===== config.mk =====
export PLATFORM = ihp-sg13g2
export DESIGN_NAME = gate_test_sequencer
export DESIGN_NICKNAME = d
export VERILOG_FILES = /design/src/rtl/gate_test_sequencer.sv
export SDC_FILE = /design/constraint.sdc
export NUM_CORES = 1
export LEC_CHECK = 0
export ABC_AREA = 1
export BUFFER_PORTS_ARGS = -buffer_cell sg13g2_buf_2
export CAP_MARGIN = 20
export CORE_AREA = 18 18 81 84
export CTS_CLUSTER_SIZE = 5
export DETAILED_ROUTE_END_ITERATION = 12
export DIE_AREA = 0 0 99 102
export PLACE_DENSITY = 0.75
export SLEW_MARGIN = 20
export SYNTH_ARGS = -nofsm -noshare
export SYNTH_HDL_FRONTEND = slang
export SYNTH_SLANG_ARGS = --single-unit

===== constraint.sdc =====
create_clock -name clk -period 1.83 [get_ports clk]
set_input_delay 0.183 -clock clk [delete_from_list [all_inputs] [get_ports clk]]
set_output_delay 0.183 -clock clk [all_outputs]
set_load 0.02 [all_outputs]

===== src/rtl/gate_test_sequencer.sv =====
// gate_test_sequencer
//   Self-test controller for a small N-input combinational gate. Each start
//   pulse walks the gate through every input vector in ascending order. Each
//   vector is held for SETTLE cycles. The gate output is then compared against
//   the expected reduction function in a single CHECK cycle. Mismatches are
//   counted with saturation. The first failing vector is latched. A one-cycle
//   done pulse ends the run and reports pass/fail.
//
// Ports
//   clk        rising-edge clock
//   rst        synchronous, active-high reset
//   start      begin a run (sampled only in IDLE)
//   op         expected function: 00 AND, 01 OR, 10 XOR, 11 NAND (latched at start)
//   dut_in     vector driven to the gate inputs (bit 0 = first input)
//   dut_y      gate output (sampled only in CHECK)
//   busy       high while a run is in progress
//   done       one-cycle pulse at end of run
//   pass       run finished with zero errors; held until next start
//   err_count  mismatches in current/last run, saturating
//   fail_valid a mismatch has been recorded in current/last run
//   fail_vec   first mismatching vector; valid when fail_valid=1
//
// States
//   state    | meaning
//   ---------+--------------------------------------------------
//   ST_IDLE  | waiting for start
//   ST_WAIT  | holding dut_in for SETTLE cycles
//   ST_CHECK | sampling dut_y and comparing with the expected value
//   ST_DONE  | one-cycle done pulse; pass is valid

module gate_test_sequencer #(
  parameter int N_IN   = 2,
  parameter int SETTLE = 2,
  parameter int ERR_W  = 8
) (
  input  logic              clk,
  input  logic              rst,
  input  logic              start,
  input  logic [1:0]        op,
  output logic [N_IN-1:0]   dut_in,
  input  logic              dut_y,
  output logic              busy,
  output logic              done,
  output logic              pass,
  output logic [ERR_W-1:0]  err_count,
  output logic              fail_valid,
  output logic [N_IN-1:0]   fail_vec
);

  localparam int CNT_W = (SETTLE > 1) ? $clog2(SETTLE) : 1;
  localparam logic [CNT_W-1:0] CNT_LAST = CNT_W'(SETTLE - 1);
  // Vector counter carries one extra bit so the last-vector compare cannot wrap.
  localparam logic [N_IN:0]    LAST_VEC = {1'b0, {N_IN{1'b1}}};
  localparam logic [ERR_W-1:0] ERR_MAX  = {ERR_W{1'b1}};

  typedef enum logic [1:0] {
    ST_IDLE,
    ST_WAIT,
    ST_CHECK,
    ST_DONE
  } state_t;

  state_t           state, state_nxt;
  logic [N_IN:0]    vec;
  logic [CNT_W-1:0] cnt;
  logic [1:0]       op_q;
  logic             expected;
  logic             mismatch;
  logic             last_vec;

  logic load_run;
  logic cnt_inc;
  logic do_check;
  logic adv_vec;

  assign dut_in   = vec[N_IN-1:0];
  assign last_vec = (vec == LAST_VEC);

  always_comb begin
    expected = 1'b0;
    case (op_q)
      2'b00:   expected = &dut_in;
      2'b01:   expected = |dut_in;
      2'b10:   expected = ^dut_in;
      default: expected = ~&dut_in;
    endcase
  end

  assign mismatch = (dut_y != expected);

  always_ff @(posedge clk) begin
    if (rst) begin
      state <= ST_IDLE;
    end else begin
      state <= state_nxt;
    end
  end

  always_comb begin
    state_nxt = state;
    busy      = 1'b0;
    done      = 1'b0;
    load_run  = 1'b0;
    cnt_inc   = 1'b0;
    do_check  = 1'b0;
    adv_vec   = 1'b0;
    case (state)
      ST_IDLE: begin
        if (start) begin
          load_run  = 1'b1;
          state_nxt = ST_WAIT;
        end
      end
      ST_WAIT: begin
        busy = 1'b1;
        if (cnt == CNT_LAST) begin
          state_nxt = ST_CHECK;
        end else begin
          cnt_inc = 1'b1;
        end
      end
      ST_CHECK: begin
        busy     = 1'b1;
        do_check = 1'b1;
        if (last_vec) begin
          state_nxt = ST_DONE;
        end else begin
          adv_vec   = 1'b1;
          state_nxt = ST_WAIT;
        end
      end
      ST_DONE: begin
        done      = 1'b1;
        state_nxt = ST_IDLE;
      end
      default: begin
        state_nxt = ST_IDLE;
      end
    endcase
  end

  always_ff @(posedge clk) begin
    if (rst) begin
      vec        <= '0;
      cnt        <= '0;
      op_q       <= 2'b00;
      err_count  <= '0;
      fail_valid <= 1'b0;
      fail_vec   <= '0;
      pass       <= 1'b0;
    end else begin
      if (load_run) begin
        op_q       <= op;
        vec        <= '0;
        cnt        <= '0;
        err_count  <= '0;
        fail_valid <= 1'b0;
        fail_vec   <= '0;
        pass       <= 1'b0;
      end
      if (cnt_inc) begin
        cnt <= cnt + CNT_W'(1);
      end
      if (do_check) begin
        if (mismatch) begin
          if (err_count != ERR_MAX) begin
            err_count <= err_count + ERR_W'(1);
          end
          if (!fail_valid) begin
            fail_valid <= 1'b1;
            fail_vec   <= dut_in;
          end
        end
        // pass is resolved here so it already reflects the final compare
        // when DONE is presented.
        if (last_vec) begin
          pass <= !mismatch && (err_count == '0);
        end
        if (adv_vec) begin
          vec <= vec + (N_IN + 1)'(1);
          cnt <= '0;
        end
      end
    end
  end

endmodule


==> impl_metrics.env, run 1 <==
export IMPL_clk_latency_ns=0.20
export IMPL_fin_nets=204
export IMPL_track_usage=0.05549
export IMPL_r2r_end="err_count[2]"
export IMPL_synth_comb_area_leader="simple AND/OR/NAND/NOR gates"
export IMPL_yosysSeqAreaShare=0.4663
export IMPL_drv_fanout=0
export IMPL_cts_tree="built"
export IMPL_critPathTopFamily="simple AND/OR/NAND/NOR gates"
export IMPL_slowest_delay_ns=0.28
export IMPL_rr_worst_depth=9
export IMPL_critPathLaunchType="flip-flop"
export IMPL_overflow=0
export IMPL_start_util=0.5240
export IMPL_netSwitchingFraction=0.1838
export IMPL_hp_start="rst"
export IMPL_worstMarginPinSlew_ns=0.2170
export IMPL_leakage_uw=0.1044
export IMPL_crit_type="reg -> reg"
export IMPL_synthDistinctLibCells=23
export IMPL_worst_path_max_fanout=8
export IMPL_syn_area_mm2=0.002101
export IMPL_netlist_top_cells_count="nor2_1 (24), dfrbpq_1 (20), inv_1 (19), nand2_1 (19)"
export IMPL_min_period_ns=1.213
export IMPL_rr_startpoint="vec[0]"
export IMPL_synth_compound_area_frac=0.1062
export IMPL_min_period_over_period=0.6629
export IMPL_grt_setup_unrepaired="no"
export IMPL_r2r_setup_slack_ns=0.62
export IMPL_p_int_uw=692.3
export IMPL_cp_slowest_cell="dfrbpq_1"
export IMPL_fmax_mhz=824.3
export IMPL_hp_class="in -> reg"
export IMPL_gp_congestion=0.4590
export IMPL_drc=0
export IMPL_comb_power_share=0.098
export IMPL_synth_flop_cell="dfrbpq_1"
export IMPL_drive_gt1_frac=0.1939
export IMPL_yosys_area_top_type_share=0.4663
export IMPL_cts_setup_buffers=0
export IMPL_post_route_util=0.6136
export IMPL_dieArea_mm2=0.01010
export IMPL_crit_required_ns=1.91
export IMPL_p_clk_frac=0.173
export IMPL_ys_top_cells_by_area="dfrbpq_1 (47%), nor2_1 (8.3%), nand2_1 (6.6%)"
export IMPL_drtAntennaViolNets=0
export IMPL_io_buffers=21
export IMPL_grt_pass1_vias=1025
export IMPL_synth_xor_area_frac=0.04836
export IMPL_drt_iter0_markers=72
export IMPL_io_pins=22
export IMPL_wire_per_inst_um=18.86
export IMPL_n_fill_cell=232
export IMPL_critPathCapture="err_count[2]"
export IMPL_dp_hpwl_um=2970
export IMPL_syn_inst=152
export IMPL_vdd_drop_max_mv=3.231
export IMPL_antenna_found_initial=0
export IMPL_fp_dieW_um=99
export IMPL_maxSlewHeadroom=0.9135
export IMPL_skew_ns=0.01110
export IMPL_cts_root_buf="buf_2"
export IMPL_grt_pass1_wl_um=6062
export IMPL_maxSlewViolCount=0
export IMPL_switchingPower_uw=155.9
export IMPL_yosys_area_share_simple=0.2971
export IMPL_fin_tns_setup_ns=0
export IMPL_p_seq_frac=0.728
export IMPL_rows=17
export IMPL_dieHeight_um=102
export IMPL_crit_chain="nand2_2 > nand2_2 > nor2_2 > nor2_2 > xnor2_1 > nor2_2 > nand2_2 > nor2_1 > nor2_1"
export IMPL_clock_sinks=20
export IMPL_critPathLaunch="vec[0]"
export IMPL_postSynthAreaPerCell_um2=13.82
export IMPL_drv_cap=0
export IMPL_yosys_warnings=1
export IMPL_cp_data_arrival_time_ns=1.29
export IMPL_area_delta_synth_final_pct=17.10
export IMPL_hold_violations=0
export IMPL_ys_ff_latch=20
export IMPL_fin_hold_ws_ns=0.1221
export IMPL_p_per_area_mw_per_mm2=344.8
export IMPL_cts_max_path_buffers=2
export IMPL_status="finished, final reports clean"
export IMPL_numCtsBuffers=5
export IMPL_grt_max_degree=9
export IMPL_routed_wl_um=3697
export IMPL_synth_most_common_cell="nor2_1"
export IMPL_crit_buf_inv=0
export IMPL_ctsResizeCount=0
export IMPL_antenna_cells=0
export IMPL_cts_htree_levels=2
export IMPL_synth_mux_area_frac=0
export IMPL_hold_buffers=0
export IMPL_synth_area_leader_cell="dfrbpq_1"
export IMPL_cp_depth=9
export IMPL_viasPerCell=5.163
export IMPL_drtPass1Iterations=4
export IMPL_worstSetupEndpointType="flip-flop"
export IMPL_taps=0
export IMPL_cts_clk_slew_worst_paths_ns=0.07
export IMPL_setup_viol=0
export IMPL_vias=1012
export IMPL_fp_coreArea_mm2=0.004010
-- placed cells by master, fill, tap and decap left out, drive strengths merged, types with 2 or more instances in the layout --
cell    count
nor2       31
buf        30
nand2      22
inv        21
dfrbpq     20
tiehi      20
a21oi      11
o21ai      11
nand3       6
xnor2       6
nor2b       5
nor3        4
nand4       3
nor4        2
-- power groups by stage --
| stage | registers [uW] | logic (uW) | clock network [uW] |
|---|---|---|---|
| after detailed placement | 628 | 83.2 | 0 |
| after global routing | 618 | 94.5 | 168 |
| final | 618 | 83.4 | 147 |
| after global placement | 627 | 80.9 | 0 |
| after CTS | 618 | 83.5 | 151 |
| after floorplan | 629 | 58.1 | 0 |
-- metrics by stage --
stage	power [uW]	area (um^2)	cells	worst slack, ns
global placement	708.2	2415	191	0.7007
CTS	852.3	2460	196	0.6245
finish	848.3	2460	196	0.6169
detailed placement	711.2	2415	191	0.6557
global route	881.0	2460	196	0.4802
floorplan	686.7	2239	171	0.7798
-- metal layers --
layer   up-vias  GRT usage  wire length, um
Metal5        -          0                0
Metal4        0  0.0004701              121
Metal3       18    0.07544             1429
Metal2      428     0.1542             2146
Metal1      566          -                -
-- cell type report --
class	instances	area [um^2]	area share
Clock buffer	5	45.36	0.01844
Inverter	21	121.6	0.04941
Multi-Input combinational cell	105	948.9	0.3857
Sequential cell	20	979.8	0.3982
Tie cell	20	145.2	0.05900
Timing Repair Buffer	25	219.5	0.08923
-- flip-flops by register name, indices dropped and copies added, names as in the netlist --
| name | count |
|---|---|
| fail_vec | 2 |
| state | 2 |
| pass | 1 |
| op_q | 2 |
| err_count | 8 |
| cnt | 1 |
| vec | 3 |
| fail_valid | 1 |
-- cell families after synthesis --
group,count (synthesis)
flops,20
other cells,1
buf+inv,26
compound gates,24
simple gates,74
xor+xnor,7
-- worst min-delay path by stage --
stage | to | slack, ns | cells past startpoint
2_1_floorplan | vec[2] | 0.26 | 2
3_3_place_gp | vec[2] | 0.27 | 2
3_5_place_dp | vec[2] | 0.28 | 2
4_1_cts | state[0] | 0.12 | 2
5_1_grt | state[0] | 0.10 | 2
6_report | state[0] | 0.12 | 2
Note: power is estimated with default switching activity, not from simulation.
==> inputs of run 2 (changes only) <==
--- a/config.mk
+++ b/config.mk
@@ -5,14 +5,13 @@
 export SDC_FILE = /design/constraint.sdc
 export NUM_CORES = 1
 export LEC_CHECK = 0
-export ABC_AREA = 1
+export ABC_AREA = 0
 export BUFFER_PORTS_ARGS = -buffer_cell sg13g2_buf_2
 export CAP_MARGIN = 20
-export CORE_AREA = 18 18 81 84
+export CORE_UTILIZATION = 51
 export CTS_CLUSTER_SIZE = 5
 export DETAILED_ROUTE_END_ITERATION = 12
-export DIE_AREA = 0 0 99 102
-export PLACE_DENSITY = 0.75
+export PLACE_DENSITY = 0.74
 export SLEW_MARGIN = 20
 export SYNTH_ARGS = -nofsm -noshare
 export SYNTH_HDL_FRONTEND = slang
==> constraint.sdc (replaced) <==
create_clock -name clk -period 1.04 [get_ports clk]
set_input_delay 0.104 -clock clk [delete_from_list [all_inputs] [get_ports clk]]
set_output_delay 0.104 -clock clk [all_outputs]
set_load 0.02 [all_outputs]
==> run 2 against run 1 <==
Against the previous run:
- the run now ends with setup timing unresolved
- register-to-register slack worse by 0.64 ns
- highest routed layer is now Metal5
- largest power group unchanged
- cell area up 15%
- final cell count up 12%
- sequential cell count unchanged
- synthesized cell count down 2.0%
- synthesized area up 7.3%
- worst setup slack worse by 0.64 ns
- sequential power up 70%
- fmax up 14%
==> impl_metrics.env, run 2 <==
export IMPL_status="finished with violations"
export IMPL_violations="setup timing"
export IMPL_ys_top_cells_by_area="dfrbpq_1 (43%), a21oi_1 (6.0%), o21ai_1 (5.2%)"
export IMPL_antenna_cells=0
export IMPL_layout_setup_ws_ns=-0.02096
export IMPL_cts_htree_levels=2
export IMPL_dp_slack_ns=-0.03620
export IMPL_track_usage=0.06306
export IMPL_area_delta_synth_final_pct=25.42
export IMPL_worstSetupEndpointType="flip-flop"
export IMPL_taps=0
export IMPL_worstMarginPinSlew_ns=0.1766
export IMPL_fin_area_mm2=0.002829
export IMPL_fp_dieW_um=101.5
export IMPL_cp_data_arrival_time_ns=1.12
export IMPL_synthDistinctLibCells=32
export IMPL_largest_reg_flops=8
export IMPL_io_pins=22
export IMPL_viasPerCell=5.685
export IMPL_yosys_warnings=1
export IMPL_maxSlewHeadroom=0.9296
export IMPL_netlist_top_cells_count="dfrbpq_1 (20), a21oi_1 (15), nand2_1 (14), nor2_1 (14), o21ai_1 (13)"
export IMPL_leakage_uw=0.1013
export IMPL_drc=0
export IMPL_hp_start="op[0]"
export IMPL_vias=1245
export IMPL_yosys_area_top_type_share=0.4344
export IMPL_crit_chain="a21o_2 > a21o_2 > a21oi_2 > o21ai_1 > a221oi_1"
export IMPL_syn_inst=149
export IMPL_synth_flop_cell="dfrbpq_1"
export IMPL_crit_type="reg -> reg"
export IMPL_yosysSeqAreaShare=0.4344
export IMPL_grt_setup_unrepaired="yes"
export IMPL_slowest_delay_ns=0.21
export IMPL_timing_critical_path_mode_cell="a21o_2"
export IMPL_hp_class="in -> reg"
export IMPL_gp_congestion=0.4732
export IMPL_synth_most_common_cell="dfrbpq_1"
export IMPL_maxSlewViolCount=0
export IMPL_dieArea_mm2=0.01030
export IMPL_fp_coreArea_mm2=0.004257
export IMPL_synth_area_leader_cell="dfrbpq_1"
export IMPL_setup_viol=8
export IMPL_min_period_over_period=1.020
export IMPL_r2r_end="err_count[1]"
export IMPL_cts_max_path_buffers=2
export IMPL_critPathTopFamily="compound AO/OA/AOI/OAI gates"
export IMPL_dieHeight_um=101.5
export IMPL_power_uw=1468
export IMPL_crit_buf_inv=0
export IMPL_routed_wl_um=4510
export IMPL_metal2_length_um=2487
export IMPL_hold_path_end="op_q[0]"
export IMPL_clk_latency_ns=0.20
export IMPL_wire_per_inst_um=20.59
export IMPL_antenna_found_initial=0
export IMPL_fin_tns_setup_ns=-0.1139
export IMPL_hold_violations=0
export IMPL_metal4_length_um=177
export IMPL_drv_fanout=0
export IMPL_p_per_area_mw_per_mm2=519.1
export IMPL_overflow=0
export IMPL_wl_metal3_um=1814
export IMPL_grt_pass1_vias=1223
export IMPL_r2r_setup_slack_ns=-0.02
export IMPL_layout_commonest_cell="buf_2"
export IMPL_drv_cap=0
export IMPL_clock_sinks=20
export IMPL_numCtsBuffers=5
export IMPL_grt_pass1_wl_um=7257
export IMPL_drive_gt1_frac=0.2374
export IMPL_top_register="err_count"
export IMPL_crit_required_ns=1.10
export IMPL_cts_root_buf="buf_2"
export IMPL_dp_hpwl_um=3499
export IMPL_io_buffers=21
export IMPL_cts_tree="built"
export IMPL_syn_area_mm2=0.002255
export IMPL_rr_startpoint="vec[0]"
export IMPL_fin_nets=224
export IMPL_vdd_drop_max_mv=6.413
export IMPL_drtAntennaViolNets=0
export IMPL_min_path_cells=3
export IMPL_cp_slowest_cell="dfrbpq_2"
export IMPL_worst_path_max_fanout=6
export IMPL_drt_iter0_markers=80
export IMPL_min_period_ns=1.061
export IMPL_rr_worst_depth=5
export IMPL_rows=17
export IMPL_drtPass1Iterations=4
export IMPL_placed_area_mm2=0.002689
export IMPL_skew_ns=0.008095
export IMPL_hold_buffers=0
export IMPL_fin_hold_ws_ns=0.07272
export IMPL_grt_max_degree=9
export IMPL_postSynthAreaPerCell_um2=15.14
export IMPL_cts_clk_slew_worst_paths_ns=0.06
export IMPL_layout_common_cells="buf_2 (32), buf_1 (24), tiehi (20)"
export IMPL_fmax_mhz=942.5
export IMPL_ys_ff_latch=20
export IMPL_start_util=0.5298
export IMPL_reg_top3="err_count x8, vec x3"
export IMPL_critPathLaunchType="flip-flop"
-- run 2: tightest hold or removal path, delay by kind of cell --
family | cells | cell delay [ns]
AOI/OAI and AO/OA | 1 | 0.05
and+or+nand+nor | 1 | 0.03
buffers and inverters | 1 | 0.06
-- run 2: where the power goes --
group / total (uW) / switching [uW] / internal [uW]
clock: 301 / 173 / 128
combinational: 112 / 69.0 / 43.3
sequential: 1050 / 6.77 / 1050
-- run 2: cells by family (layout without fill, tap and decap cells) --
logic type      after synthesis  in the layout  synth area share
other cells                   1             20          0.003218
xor+xnor                      1              1          0.006436
buf+inv                      15             66           0.05953
simple gates                 67             67            0.2743
mux                           3              3           0.02414
compound gates               42             42            0.1979
flops                        20             20            0.4344
-- run 2: area by class of cell --
type	instances	area, um^2
multi-input combinational	113	1152
timing repair buffer	50	435.5
sequential	20	985.2
tie	20	145.2
clock buffer	8	67.13
fill	224	1428
inverter	8	43.55
-- run 2: worst max path at each step --
stage | startpoint | end | slack, ns | depth (start not counted)
2_1_floorplan | vec[0] | fail_vec[0] | 0.006 | 5
3_3_place_gp | err_count[5] | err_count[2] | 0.005 | 5
3_5_place_dp | err_count[5] | err_count[1] | -0.04 | 5
4_1_cts | vec[0] | fail_vec[1] | -0.03 | 5
5_1_grt | vec[1] | err_count[1] | -0.09 | 5
6_report | vec[0] | err_count[1] | -0.02 | 5
-- run 2: repair_timing --
item	in CTS	in global routing
setup buffers	1	4
resized for setup	3	9
endpoints found under the setup margin	10	16
pin swaps	7	6
-- run 2: metrics by stage --
stage,cells,utilization
3_5_place_dp,206,0.6317
6_report,219,0.6645
5_1_grt,219,0.6645
3_3_place_gp,206,0.6317
2_1_floorplan,168,-
4_1_cts,215,0.6509
-- run 2: per-layer routing --
layer	vias up	track usage	share of wire
Metal1	661	-	-
Metal2	538	0.1696	0.55
Metal3	40	0.09291	0.40
Metal4	6	0.0004697	0.039
Metal5	-	0	0.0069
==> inputs of run 3 (changes only) <==
--- a/config.mk
+++ b/config.mk
@@ -12,7 +12,8 @@
 export CTS_CLUSTER_SIZE = 5
 export DETAILED_ROUTE_END_ITERATION = 12
 export PLACE_DENSITY = 0.74
-export SLEW_MARGIN = 20
+export SETUP_SLACK_MARGIN = 0.2
+export SLEW_MARGIN = 15
 export SYNTH_ARGS = -nofsm -noshare
 export SYNTH_HDL_FRONTEND = slang
 export SYNTH_SLANG_ARGS = --single-unit
==> run 3 against run 2 <==
Against the previous run:
- the flow still finishes with violations (setup timing)
- clock skew grew 0.0092 ns
- combinational power up 34%
- sequential power about the same
- sequential cell count unchanged
- sequential share of layout area shrank 4.0 points
- die area is the same
- routed wire length rose by 16%
- worst hold slack worse by 0.012 ns
- worst setup slack got worse by 0.12 ns
- final cell count grew 8.7%
- critical path type unchanged
==> impl_metrics.env, run 3 (synthesized netlist as in run 2, its figures left out) <==
export IMPL_dieHeight_um=101.5
export IMPL_crit_type="reg -> reg"
export IMPL_n_fill_cell=192
export IMPL_critPathLaunchType="flip-flop"
export IMPL_antenna_cells=0
export IMPL_area_delta_synth_final_pct=43.12
export IMPL_clk_latency_ns=0.21
export IMPL_hold_buffers=0
export IMPL_cts_clk_slew_worst_paths_ns=0.07
export IMPL_dieArea_mm2=0.01030
export IMPL_maxSlewHeadroom=0.9280
export IMPL_reg_top3="err_count x8, vec x3"
export IMPL_layout_setup_ws_ns=-0.1381
export IMPL_worstMarginPinSlew_ns=0.1805
export IMPL_finalNonFillerCells=238
export IMPL_status="finished with violations"
export IMPL_cts_max_path_buffers=2
export IMPL_layout_commonest_cell="buf_1"
export IMPL_drtPass1Iterations=4
export IMPL_routed_wl_um=5241
export IMPL_min_period_ns=1.178
export IMPL_overflow=0
export IMPL_drive_gt1_frac=0.3193
export IMPL_rows=17
export IMPL_fin_hold_ws_ns=0.06087
export IMPL_taps=0
export IMPL_worst_path_max_fanout=6
export IMPL_drv_cap=0
export IMPL_worstSetupEndpointType="flip-flop"
export IMPL_hp_class="in -> reg"
export IMPL_fin_nets=243
export IMPL_cts_htree_levels=2
export IMPL_drtAntennaViolNets=0
export IMPL_vias=1389
export IMPL_grt_pass1_wl_um=7891
export IMPL_hold_violations=0
export IMPL_cp_data_arrival_time_ns=1.26
export IMPL_violations="setup timing"
export IMPL_skew_ns=0.01726
export IMPL_grt_setup_unrepaired="yes"
export IMPL_gp_congestion=0.4635
export IMPL_dp_hpwl_um=3582
export IMPL_fp_dieW_um=101.5
export IMPL_power_uw=1521
export IMPL_fmax_mhz=848.9
export IMPL_cts_tree="built"
export IMPL_setup_viol=12
export IMPL_dp_cells=209
export IMPL_grt_max_degree=9
export IMPL_track_usage=0.06755
export IMPL_largest_reg_flops=8
export IMPL_drv_fanout=0
export IMPL_cts_root_buf="buf_2"
export IMPL_io_pins=22
export IMPL_antenna_found_initial=0
export IMPL_leakage_uw=0.08618
export IMPL_min_period_over_period=1.133
export IMPL_clock_sinks=20
export IMPL_fin_tns_setup_ns=-1.310
export IMPL_crit_required_ns=1.12
export IMPL_viasPerCell=5.836
export IMPL_numCtsBuffers=5
export IMPL_vdd_drop_max_mv=4.334
export IMPL_layout_common_cells="buf_1 (36), buf_2 (32), tiehi (20)"
export IMPL_dp_slack_ns=-0.08661
export IMPL_io_buffers=21
export IMPL_drc=0
export IMPL_drt_iter0_markers=119
export IMPL_top_register="err_count"
export IMPL_p_per_area_mw_per_mm2=471.2
export IMPL_start_util=0.5298
export IMPL_wire_per_inst_um=22.02
export IMPL_grt_pass1_vias=1316
export IMPL_maxSlewViolCount=0
export IMPL_fp_coreArea_mm2=0.004257
## run 3: cell count changes in the layout (fill, tap and decap cells not counted), sizes merged
cell,before,now
buf,58,77
## run 3: worst max-delay path, stage by stage (launching register included)
cell      delay, ns
dfrbpq_2       0.23
a21o_2         0.12
a21o_2         0.13
buf_1          0.08
nand3_1        0.11
buf_2          0.12
a21oi_2        0.09
mux2_1         0.17
## run 3: cell type report
class                   count  area, um^2  area share
multi-input cells         113        1216      0.3766
flip-flops and latches     20       994.3      0.3080
repair buffers             69       762.0      0.2361
tie cells                  20       145.2     0.04497
clock buffers               8       67.13     0.02080
inverters                   8       43.55     0.01349
## run 3: power by group
group	switching, uW	total [uW]	internal (uW)
Sequential	8.19	1060	1050
Combinational	82.2	150	67.8
Clock	186	314	128
Total	276	1520	1240
## run 3: through the flow
| stage | area (um^2) | util |
|---|---|---|
| 2_1_floorplan | 2422 | - |
| 3_3_place_gp | 2732 | 0.6419 |
| 6_report | 3228 | 0.7583 |
| 4_1_cts | 3074 | 0.7221 |
| 5_1_grt | 3228 | 0.7583 |
| 3_5_place_dp | 2732 | 0.6419 |
## run 3: worst paths after layout
path | start | end | slack [ns] | cells after the start
max | vec[0] | fail_vec[1] | -0.14 | 7
min | op[1] | op_q[1] | 0.06 | 3
max reg2reg | vec[0] | fail_vec[1] | -0.14 | 7
min reg2reg | pass | pass | 0.32 | 2
## run 3: timing repair
item	CTS	global route
pin swaps	19	11
resized for setup	26	18
endpoints found under the setup margin	21	22
setup buffers	18	3
## run 3: metal layers
layer,GRT usage,wire (um),up-vias
Metal5,0,23,-
Metal4,0,433,2
Metal3,0.09566,2006,71
Metal2,0.1874,2778,621
Metal1,-,-,695
